**config.mk**
```make
export PLATFORM = asap7
export DESIGN_NAME = fighter_palette_sched
export DESIGN_NICKNAME = d
export VERILOG_FILES = /design/src/rtl/fighter_palette_sched.sv
export SDC_FILE = /design/constraint.sdc
export NUM_CORES = 1
export LEC_CHECK = 0
export CAP_MARGIN = 20
export CORE_UTILIZATION = 70
export CORNER = TC
export CTS_BUF_LIST = BUFx4_ASAP7_75t_R
export CTS_CLUSTER_DIAMETER = 15
export DETAILED_ROUTE_END_ITERATION = 8
export DONT_BUFFER_PORTS = 1
export GPL_ROUTABILITY_DRIVEN = 0
export PLACE_DENSITY_LB_ADDON = 0.05
export SLEW_MARGIN = 10
export SYNTH_ARGS = -nofsm -noshare
export SYNTH_HDL_FRONTEND = slang
export SYNTH_SLANG_ARGS = --single-unit
```
**constraint.sdc**
```tcl
# times in ps, capacitances in fF
create_clock -name Clk -period 780 [get_ports Clk]
set_input_delay 78 -clock Clk [delete_from_list [all_inputs] [get_ports Clk]]
set_output_delay 78 -clock Clk [all_outputs]
set_load 0.5 [all_outputs]
```
**src/rtl/fighter_palette_sched.sv**
```systemverilog
// Shares one combinational sprite palette between the two fighter pipelines,
// composites the two sprites over the background and applies per-fighter hit-flash.
module fighter_palette_sched #(
    parameter int unsigned FLASH_FRAMES = 16,
    parameter logic [11:0] FLASH_RGB    = 12'hFFF,
    parameter bit          BG_PASS      = 1'b1
) (
    input  logic        Clk,
    input  logic        Reset,
    input  logic        pix_en,
    input  logic [3:0]  p1_index,
    input  logic [3:0]  p2_index,
    input  logic [11:0] bg_rgb,
    input  logic        p2_front,
    input  logic        vsync_n,
    input  logic        p1_hit,
    input  logic        p2_hit,
    output logic [3:0]  pal_index,
    input  logic [11:0] pal_rgb,
    output logic [11:0] rgb_out,
    output logic        rgb_valid,
    output logic        busy,
    output logic        overrun,
    output logic [1:0]  dbg_state
);

    localparam logic [1:0] IDLE  = 2'd0;
    localparam logic [1:0] LOOK1 = 2'd1;
    localparam logic [1:0] LOOK2 = 2'd2;
    localparam logic [1:0] EMIT  = 2'd3;

    localparam logic [7:0] FLASH_LOAD = 8'(FLASH_FRAMES);

    // Handshake: pix_en is a one-cycle strobe accepted only in IDLE (busy=0);
    // rgb_valid is a one-cycle strobe with no back-pressure from the mapper.
    logic [1:0]  state_q, state_d;
    logic [3:0]  hold_p1_q, hold_p2_q;
    logic [11:0] hold_bg_q;
    logic        hold_front_q;
    logic [11:0] c1_q;
    logic        t1_q;
    logic [3:0]  pal_last_q;
    logic [11:0] rgb_out_q;
    logic        rgb_valid_q;
    logic        overrun_q;
    logic [1:0]  vs_q;
    logic [7:0]  flash1_q, flash1_d;
    logic [7:0]  flash2_q, flash2_d;

    logic        tick;
    logic        t2;
    logic [11:0] col1, col2, bg_col, mix;

    assign busy      = (state_q != IDLE);
    assign rgb_out   = rgb_out_q;
    assign rgb_valid = rgb_valid_q;
    assign overrun   = overrun_q;
    assign dbg_state = state_q;
    assign tick      = vs_q[1] & ~vs_q[0];

    always_comb begin
        state_d = state_q;
        case (state_q)
            IDLE:    if (pix_en) state_d = LOOK1;
            LOOK1:   state_d = LOOK2;
            LOOK2:   state_d = EMIT;
            default: state_d = IDLE;
        endcase
    end

    always_comb begin
        pal_index = pal_last_q;
        if (state_q == LOOK1)      pal_index = hold_p1_q;
        else if (state_q == LOOK2) pal_index = hold_p2_q;
    end

    // Fighter 2's colour comes straight off the palette in LOOK2 so the
    // composite can be registered on entry to EMIT.
    always_comb begin
        col1   = flash1_q[0] ? FLASH_RGB : c1_q;
        col2   = flash2_q[0] ? FLASH_RGB : pal_rgb;
        t2     = (hold_p2_q == 4'd0);
        bg_col = BG_PASS ? hold_bg_q : 12'h000;
        if (hold_front_q) mix = !t2 ? col2 : (!t1_q ? col1 : bg_col);
        else              mix = !t1_q ? col1 : (!t2 ? col2 : bg_col);
    end

    always_comb begin
        flash1_d = flash1_q;
        flash2_d = flash2_q;
        if (p1_hit)                         flash1_d = FLASH_LOAD;
        else if (tick && flash1_q != 8'd0)  flash1_d = flash1_q - 8'd1;
        if (p2_hit)                         flash2_d = FLASH_LOAD;
        else if (tick && flash2_q != 8'd0)  flash2_d = flash2_q - 8'd1;
    end

    always_ff @(posedge Clk or posedge Reset) begin
        if (Reset) begin
            state_q      <= IDLE;
            hold_p1_q    <= 4'd0;
            hold_p2_q    <= 4'd0;
            hold_bg_q    <= 12'h000;
            hold_front_q <= 1'b0;
            c1_q         <= 12'h000;
            t1_q         <= 1'b1;
            pal_last_q   <= 4'd0;
            rgb_out_q    <= 12'h000;
            rgb_valid_q  <= 1'b0;
            overrun_q    <= 1'b0;
            vs_q         <= 2'b11;
            flash1_q     <= 8'd0;
            flash2_q     <= 8'd0;
        end else begin
            state_q     <= state_d;
            pal_last_q  <= pal_index;
            vs_q        <= {vs_q[0], vsync_n};
            flash1_q    <= flash1_d;
            flash2_q    <= flash2_d;
            rgb_valid_q <= (state_q == LOOK2);
            if (pix_en && busy) overrun_q <= 1'b1;
            if (state_q == IDLE && pix_en) begin
                hold_p1_q    <= p1_index;
                hold_p2_q    <= p2_index;
                hold_bg_q    <= bg_rgb;
                hold_front_q <= p2_front;
            end
            if (state_q == LOOK1) begin
                c1_q <= pal_rgb;
                t1_q <= (hold_p1_q == 4'd0);
            end
            if (state_q == LOOK2) rgb_out_q <= mix;
        end
    end

endmodule
```
==> results of run 1 <==
flip-flops by register name, summed over array words and instances, names as in the netlist:
signal	cells
bg_col	12
c1_q	12
dbg_state	2
flash1_q	8
flash2_q	8
hold_front_q	1
hold_p1_q	4
hold_p2_q	4
overrun	1
pal_last_q	4
rgb_out	12
rgb_valid	1
t1_q	1
vs_q	2
per-layer routing:
| metal | track usage, % | part of all wire (%) | vias to the layer above |
|---|---|---|---|
| M1 | - | - | 1193 |
| M4 | 3.96 | 13 | 56 |
| M3 | 21.1 | 49 | 256 |
| M5 | 4.72 | 6.2 | 0 |
| M6 | 0 | 0 | 0 |
| M2 | 22.8 | 31 | 1776 |
| M7 | 0 | 0 | - |
cells by family (layout without fill, tap and decap cells):
family | count (synthesis) | in the layout
AOI/OAI and AO/OA | 107 | 107
DFF | 72 | 72
xor gates and xnor gates | 2 | 2
other | 1 | 72
and+or+nand+nor | 106 | 106
buffers and inverters | 48 | 48
Yosys cell counts:
library cell / number
DFFASRHQNx1: 72
NAND2x1: 47
OA21x2: 37
INVx1: 27
AO21x1: 26
AND2x2: 17
BUFx2: 16
OR2x2: 14
OA22x2: 13
OAI22x1: 13
AND3x1: 10
AOI21x1: 9
AND4x1: 8
NOR2x1: 6
OA211x2: 4
AOI211x1: 3
BUFx3: 3
INVx2: 2
OAI21x1: 2
OR3x1: 2
XNOR2x2: 2
AND4x2: 1
NOR3x1: 1
TIEHIx1: 1
through the flow:
step                      setup slack (ps)  instances
after floorplan                        423        407
after global placement                 392        451
after detailed placement               385        451
after CTS                              315        468
after global routing                   296        469
final                                  316        469
path summary, 6_finish.rpt:
| path | end | cells after the start |
|---|---|---|
| setup / recovery | pal_index[3] | 4 |
| hold / removal | flash1_q[3]$_DFFE_PP0P_ | 1 |
| max in group asynchronous | t1_q$_DFFE_PP1P_ | 2 |
| setup reg to reg | rgb_out[3]$_DFFE_PP0P_ | 3 |
| min in group asynchronous | flash1_q[2]$_DFFE_PP0P_ | 1 |
| hold reg to reg | pal_last_q[3]$_DFF_PP0_ | 1 |
layout by cell type, fill, tap and decap left out:
cell,n
TIEHIx1,72
DFFASRHQNx1,72
BUFx2,2
OR3x1,2
INVx4,2
XNOR2x2,2
NOR3x1,1
OAI21x1,2
INVx2,5
OR2x2,14
AOI21x1,9
INVx3,2
OA22x2,13
AND4x2,1
OAI22x1,13
AOI211x1,3
AO21x1,26
NOR2x1,6
AND3x1,10
AND2x2,17
BUFx3,1
OA21x2,37
BUFx4,10
AND4x1,8
NAND2x1,47
INVx1,26
OA211x2,4
final cells by class:
cell class              instances  area [um2]  area share, %
inverters                      29        1.31           2.29
clock buffers                  10        1.02           1.78
repair buffers                  3       0.233          0.408
well taps                      62        1.81           3.16
flip-flops and latches         72        27.3           47.7
multi-input cells             215        21.9           38.3
tie cells                      72        3.15           5.51
clock inverters                 6       0.437          0.765
power groups by stage:
stage / combinational, mW / sequential (mW) / clock (mW)
after floorplan: 0.179 / 0.191 / 0
after global placement: 0.178 / 0.202 / 0
after detailed placement: 0.182 / 0.203 / 0
after CTS: 0.184 / 0.199 / 0.0653
after global routing: 0.193 / 0.202 / 0.0682
final: 0.184 / 0.200 / 0.0648
worst reg2reg max path: cells and delay by family, from the launching register on:
family / cells / stage delay [ps]
compound gates: 1 / 51
buf+inv: 1 / 80
flops: 1 / 117
simple gates: 1 / 99
what timing repair did:
action | in CTS | in global routing
setup endpoints to repair | 0 | 0
hold buffers | 1 | 1
hold endpoints to repair | 1 | 1
setup buffers | 0 | 0
==> flow_summary.yaml, run 1 <==
grt:
  grt_max_degree: 56
  grt_pass1_vias: 3046
  grt_first_pass_wirelength_um: 1510
  gr-usage-all-layers_pct: 10.7
  gr-total-overflow: 0
die:
  std_cell_rows: 31
  fp.coreArea_um2: 71.9
  die_h_um: 10.6
  start_util_pct: 72.3
  dieArea_um2: 113
  die_w_um: 10.6
  pin_count: 60
sta:
  setup_violations: 0
  clock-skew-final_ps: 5.20
  period_needed_ps: 464
  holdWs_ps: 4.22
  worst_pin_slew_ps: 240
  max_freq_mhz: 2150
  hold_viol: 0
  rsz0062_at_grt: "false"
  drv_slew: 0
  relSlewSlack_pct: 24.9
  finalSetupTns_ps: 0
  timing.final.crit_share_pct: 59.5
clock_network:
  cts_max_level: 3
  cts_buffers: 9
  cts_tree: "built"
  insertion_delay_ps: 64
  ctsLongestPathBuffers: 2
  clk_pin_slew_worst_paths_ps: 24
  cts-resized-gates: 0
  cts_sinks: 72
  cts-root-buf: "BUFx4"
detailed_routing:
  wirelength_um: 930
  drtAntennaViolNets: 0
  num_vias: 3281
  drt-wirelength-per-cell_um: 1.98
  drc_errors: 0
  wl_m4_um: 124
  drt-initial-drc-count: 106
  wl_m2_um: 290
  routed-wl-m3_um: 457
  drt-pass1-iter-count: 5
  via_per_inst: 7.00
yosys:
  synth_fa_ha_area_share_pct: 0
  synth_seq_cells: 72
  seq_area_frac_synth_pct: 52.5
  syn_inst: 336
  synth_compound_area_share_pct: 23.3
  yosysTopAreaCellShare_pct: 52.5
  synth_top_cell_by_area: "DFFASRHQNx1"
  synthTopCellsByArea: "DFFASRHQNx1 52%, NAND2x1 7.9%, OA21x2 7.3%"
  synth_xor_area_share_pct: 0.617
  yosysWarnings: 1
  synth_cell_types: 24
  synth_comb_area_leader: "compound AO/OA/AOI/OAI gates"
  synthSimpleGateAreaFrac_pct: 18.3
  syn_avg_cell_area_um2: 0.155
  syn-cell-area_um2: 52.0
critical_path:
  rr_startpoint: "dbg_state[0]$_DFFE_PP0P_"
  crit_arrival_ps: 386
  crit_path_start_kind: "flop"
  critical_path_peak_fanout: 27
  crit_path_end_kind: "output pin"
  critPathBufInv: 1
  regToRegSetupSlack_ps: 426
  cp_data_required_time_ps: 702
  worstPathCellList: "INVx2 > NAND2x1 > OA22x2 > OAI21x1"
  critPathSlowestCell: "DFFASRHQNx1"
  crit_path_max_incr_delay_ps: 119
  critPathKind: "reg2out"
  critPathTopFamily: "flip-flops"
  crit_path_start: "dbg_state[0]$_DFFE_PP0P_"
power_and_ir_drop:
  p_leak_nw: 34.0
  power_density_nw_per_um2: 7840
  power.internal_mw: 0.284
  combPwrFrac_pct: 41.0
  p_sw_share_pct: 36.6
  pwr-share-seq_pct: 44.5
  clkPwrFrac_pct: 14.5
  power_mw: 0.448
  irDropWorstVdd_uv: 2080
  switching_power_mw: 0.164
placed_design:
  placed_cell_area_um2: 55.6
  port_buffers: 0
  dp_hpwl_um: 666
layout:
  fillers: 335
  fin_area_um2: 57.2
  num_antenna_cells: 0
  final_util_pct: 79.6
  drive_above_1_share_pct: 27.0
  nNetsFinal: 441
  area_growth_pct: 9.98
status:
  status: "finished, final reports clean"
job:
  cap_violations: 0
min_path:
  min_path_type: "in2reg"
  hp-start: "p1_hit"
Power figures use the tool's default switching activity.
==> run 2, diff against run 1 <==
Settings changed: ABC_AREA set to 1, CORE_UTILIZATION 70 to 59.
Clock period 780 ps to 410 ps, I/O delays scaled along.
==> flow_summary.yaml, run 2 <==
die:
  fp.coreArea_um2: 91.3
  std_cell_rows: 35
  start_util_pct: 61.2
  die_w_um: 11.7
  dieArea_um2: 138
  die_h_um: 11.7
  pin_count: 60
sta:
  worst_pin_slew_ps: 176
  period_needed_ps: 341
  relSlewSlack_pct: 44.9
  timing.final.crit_share_pct: 83.2
  holdWs_ps: 3.25
  max_freq_mhz: 2930
  hold_viol: 0
  finalSetupTns_ps: 0
  setup_slack_ps: 68.7
  rsz0062_at_grt: "false"
  drv_slew: 0
  setup_violations: 0
  clock-skew-final_ps: 4.32
yosys:
  synth_cell_types: 29
  yosysWarnings: 1
  synthTopCellsByArea: "DFFASRHQNx1 49%, AOI21x1 9.8%, NOR2x1 9.2%"
  synth_top_cell_by_area: "DFFASRHQNx1"
  syn_inst: 384
  syn_avg_cell_area_um2: 0.145
  ys.flop_type: "DFFASRHQNx1"
  seq_area_frac_synth_pct: 48.9
  synthArstFlopShare_pct: 100
  synth_most_common_cell: "DFFASRHQNx1"
  yosysTopAreaCellShare_pct: 48.9
  synth_seq_cells: 72
  syn-cell-area_um2: 55.9
  ys_top_cells_by_count: "72 x DFFASRHQNx1, 59 x NOR2x1, 52 x INVx1"
detailed_routing:
  drc_errors: 0
  routed-wl-m3_um: 520
  wl_m4_um: 115
  drtAntennaViolNets: 0
  drt-wirelength-per-cell_um: 1.73
  via_per_inst: 6.26
  drt-initial-drc-count: 69
  wirelength_um: 1040
  num_vias: 3781
  wl_m2_um: 362
  drt-pass1-iter-count: 2
layout:
  regArea_um2: 27.3
  drive_above_1_share_pct: 25.7
  fin_area_um2: 67.1
  num_antenna_cells: 0
  multi_input_area_um2: 24.6
  area_growth_pct: 20.1
  fillers: 466
  layout_common_cells: "76 x BUFx2, 72 x DFFASRHQNx1, 72 x TIEHIx1"
  nNetsFinal: 568
  final_common_cell: "BUFx2"
clock_network:
  cts-root-buf: "BUFx4"
  clk_pin_slew_worst_paths_ps: 22
  cts_max_level: 3
  ctsLongestPathBuffers: 2
  cts_tree: "built"
  cts_sinks: 72
  cts_buffers: 9
  insertion_delay_ps: 62
critical_path:
  crit_path_start_kind: "flop"
  regToRegSetupSlack_ps: 133
  crit_arrival_ps: 300
  crit_path_start: "dbg_state[0]$_DFFE_PP0P_"
  critPathKind: "reg2out"
  critical_path_peak_fanout: 16
  r2r-end: "c1_q[1]$_DFFE_PP0P_"
  cp_data_required_time_ps: 369
  crit_path_end_kind: "output pin"
  reg2reg_depth: 6
  rr_startpoint: "dbg_state[1]$_DFFE_PP0P_"
min_path:
  whs_path_depth: 2
  min_path_type: "in2reg"
  worst_hold_path.endpoint: "dbg_state[0]$_DFFE_PP0P_"
  hp-start: "pix_en"
job:
  cap_violations: 0
power_and_ir_drop:
  p_sw_share_pct: 41.0
  switching_power_mw: 0.397
  power.internal_mw: 0.570
  power_density_nw_per_um2: 14400
  clkPwrFrac_pct: 12.6
  pwr-share-seq_pct: 38.2
  power_mw: 0.967
  irDropWorstVdd_uv: 4760
  p_leak_nw: 40.1
  combPwrFrac_pct: 49.2
grt:
  gr-usage-all-layers_pct: 9.81
  grt_pass1_vias: 3700
  grt_max_degree: 43
  gr-total-overflow: 0
  grt_first_pass_wirelength_um: 1720
status:
  status: "finished, final reports clean"
placed_design:
  placed_cell_area_um2: 60.1
  port_buffers: 0
  dp_worst_setup_slack_ps: 140
  dp_hpwl_um: 693
-- run 2: cell count changes after synthesis, moves of 8 or more --
cell | previous run | this run
AND2x2 | 17 | 7
OA21x2 | 37 | 3
OAI21x1 | 2 | 12
OAI22x1 | 13 | 1
AO21x1 | 26 | 36
AND4x1 | 8 | 0
OA22x2 | 13 | 1
AOI21x1 | 9 | 47
NOR2x1 | 6 | 59
INVx1 | 27 | 52
NAND2x1 | 47 | 20
AOI22x1 | 0 | 12
-- run 2: power groups by stage --
stage	clock, mW	sequential [mW]	combinational (mW)
floorplan	0	0.367	0.377
global placement	0	0.373	0.400
detailed placement	0	0.375	0.405
CTS	0.124	0.369	0.474
global route	0.130	0.374	0.502
finish	0.122	0.369	0.476
-- run 2: logic make-up (layout without fill, tap and decap cells) --
kind of cell | Yosys count | after routing | share of synthesized area, %
other cells | 1 | 72 | 0.0783
flops | 72 | 72 | 48.9
simple gates | 114 | 114 | 18.9
buf+inv | 75 | 154 | 7.12
xor+xnor | 4 | 4 | 1.15
compound gates | 118 | 118 | 23.9
-- run 2: repair_timing --
item                                    4_1_cts  5_1_grt
resized for setup                             0        0
hold buffers                                 76        0
endpoints found under the setup margin        0        0
endpoints found under the hold margin        62        0
setup buffers                                 0        0
-- run 2: through the flow --
step | utilization, % | instances
global route | 73.5 | 604
CTS | 73.5 | 604
global placement | 65.8 | 512
floorplan | - | 455
detailed placement | 65.8 | 512
finish | 73.5 | 604
-- run 2: how the worst max path moves through the flow --
stage	endpoint	cells past startpoint
CTS	pal_index[0]	5
global placement	pal_index[1]	5
detailed placement	pal_index[0]	5
floorplan	t1_q$_DFFE_PP1P_	1
finish	pal_index[0]	5
global route	pal_index[2]	5
-- run 2: routing by layer --
metal	global-route usage [%]	share of wire, %	vias up
M7	0	0	-
M6	0	0	0
M5	3.50	4.3	0
M4	2.73	11	47
M3	20.2	50	224
M2	21.8	35	2061
M1	-	-	1449
-- run 2: final cells by class --
type / count / share of cell area (%)
tie cells: 72 / 4.69
multi-input cells: 236 / 36.6
clock buffers: 11 / 1.67
repair buffers: 82 / 9.12
well taps: 70 / 3.04
inverters: 56 / 3.76
clock inverters: 5 / 0.456
flip-flops and latches: 72 / 40.7
-- run 2: critical path: stages (launching register included) --
cell and delay [ps]:
DFFASRHQNx1 84, INVx2 23, NOR2x1 18, INVx2 51, NOR2x1 23, AO221x1 38
==> run 3, diff against run 2 <==
Clock period 410 ps to 270 ps, I/O delays scaled along.
==> flow_summary.yaml, run 3 (same netlist as run 2, synthesis figures left out) <==
layout:
  fillers: 440
  drive_above_1_share_pct: 31.7
  num_antenna_cells: 0
  final_common_cell: "BUFx2"
  area_growth_pct: 26.7
  nNetsFinal: 611
  layout_common_cells: "103 x BUFx2, 72 x DFFASRHQNx1, 72 x TIEHIx1"
  finalNonFillerCells: 647
critical_path:
  critPathSlowestCell: "DFFASRHQNx1"
  worstPathCellList: "INVx2 > NOR2x2 > BUFx6f > AO221x1"
  crit_arrival_ps: 244
  cp_data_required_time_ps: 243
  critPathKind: "reg2out"
  crit_path_start_kind: "flop"
  crit_path_max_incr_delay_ps: 78
  crit_path_end_kind: "output pin"
  critical_path_peak_fanout: 4
clock_network:
  cts_sinks: 72
  cts_max_level: 3
  cts_buffers: 9
  insertion_delay_ps: 63
  cts-root-buf: "BUFx4"
  clk_pin_slew_worst_paths_ps: 22
  cts_tree: "built"
  ctsLongestPathBuffers: 2
detailed_routing:
  wl_m2_um: 369
  drtAntennaViolNets: 0
  drt-pass1-iter-count: 4
  wl_m4_um: 124
  via_per_inst: 6.14
  drt-initial-drc-count: 52
  wirelength_um: 1060
  num_vias: 3974
  drc_errors: 0
  drt-wirelength-per-cell_um: 1.64
  routed-wl-m3_um: 537
grt:
  grt_max_degree: 40
  gr-total-overflow: 0
  grt_first_pass_wirelength_um: 1790
  gr-usage-all-layers_pct: 10.1
  grt_pass1_vias: 3884
power_and_ir_drop:
  clkPwrFrac_pct: 12.5
  switching_power_mw: 0.619
  p_leak_nw: 44.5
  pwr-share-seq_pct: 36.2
  combPwrFrac_pct: 51.3
  power_density_nw_per_um2: 21600
  p_sw_share_pct: 40.4
  irDropWorstVdd_uv: 6990
  power.internal_mw: 0.912
status:
  status: "finished with violations"
  violations: "setup timing"
sta:
  clock-skew-final_ps: 4.71
  max_freq_mhz: 3680
  timing.final.crit_share_pct: 101
  hold_viol: 0
  period_needed_ps: 271
  drv_slew: 0
  finalSetupTns_ps: -4.10
  relSlewSlack_pct: 65.7
  holdWs_ps: 2.36
  setup_slack_ps: -1.46
  worst_pin_slew_ps: 110
  setup_violations: 3
  rsz0062_at_grt: "true"
placed_design:
  port_buffers: 0
  dp_worst_setup_slack_ps: 25.2
  dp_hpwl_um: 704
  dp.cells: 522
die:
  std_cell_rows: 35
  die_h_um: 11.7
  dieArea_um2: 138
  fp.coreArea_um2: 91.3
  die_w_um: 11.7
  pin_count: 60
  start_util_pct: 61.2
job:
  cap_violations: 0
min_path:
  min_path_type: "in2reg"
## run 3: changes by cell type in the layout (fill, tap and decap cells not counted)
cell	delta
BUFx2	+27
BUFx3	+14
BUFx6f	+2
NOR2x1	-2
NOR2x2	+2
BUFx4	+1
INVx1	-1
## run 3: worst paths after layout
check,cells past startpoint,slack (ps),from,end
worst max register to register,7,14,flash2_q[0]$_DFFE_PP0P_,flash2_q[6]$_DFFE_PP0P_
min in group asynchronous,4,4,Reset,flash1_q[6]$_DFFE_PP0P_
worst min register to register,1,53,vs_q[0]$_DFF_PP1_,vs_q[1]$_DFF_PP1_
worst min-delay path,3,2,p1_index[3],hold_p1_q[3]$_DFFE_PP0P_
worst max-delay path,4,-1,dbg_state[1]$_DFFE_PP0P_,pal_index[2]
max in group asynchronous,4,206,Reset,vs_q[1]$_DFF_PP1_
## run 3: area by class of cell
type | count | area (um2) | share of cell area, %
sequential | 72 | 27.3 | 38.6
multi-input combinational | 236 | 24.7 | 34.9
timing repair buffer | 125 | 9.61 | 13.6
tie | 72 | 3.15 | 4.45
inverter | 56 | 2.54 | 3.58
tap | 70 | 2.04 | 2.88
clock buffer | 12 | 1.22 | 1.73
clock inverter | 4 | 0.248 | 0.350
## run 3: worst max-delay path, delay by kind of cell, from the launching register on
family          cells  cell delay, ps
simple gates        1              21
compound gates      1              35
flops               1              78
buf+inv             2              46
## run 3: through the flow
step | power (mW) | cell area (um2) | util (%)
3_5_place_dp | 1.20 | 61.1 | 66.9
6_report | 1.53 | 70.8 | 77.5
2_1_floorplan | 1.13 | 59.0 | -
3_3_place_gp | 1.19 | 61.1 | 66.9
4_1_cts | 1.52 | 70.0 | 76.6
5_1_grt | 1.59 | 70.8 | 77.5
## run 3: power by group through the flow
stage | Sequential [mW] | Combinational [mW] | Clock [mW]
floorplan | 0.557 | 0.572 | 0
global placement | 0.562 | 0.633 | 0
detailed placement | 0.564 | 0.640 | 0
CTS | 0.555 | 0.773 | 0.192
global route | 0.563 | 0.829 | 0.202
finish | 0.555 | 0.785 | 0.191
## run 3: timing repair
action                                 in CTS  in global routing
resized for setup                           5                  0
setup buffers                               4                  2
hold buffers                               95                  8
pin swaps                                   1                  0
endpoints found under the hold margin      79                  8
cloned                                      0                  0
setup endpoints to repair                   4                  4
## run 3: metal layers
metal / vias up / share of wire, % / track usage, %
M1: 1535 / - / -
M2: 2162 / 35 / 22.6
M3: 240 / 51 / 20.7
M4: 37 / 12 / 3.59
M5: 0 / 2.8 / 2.62
M6: 0 / 0 / 0
M7: - / 0 / 0
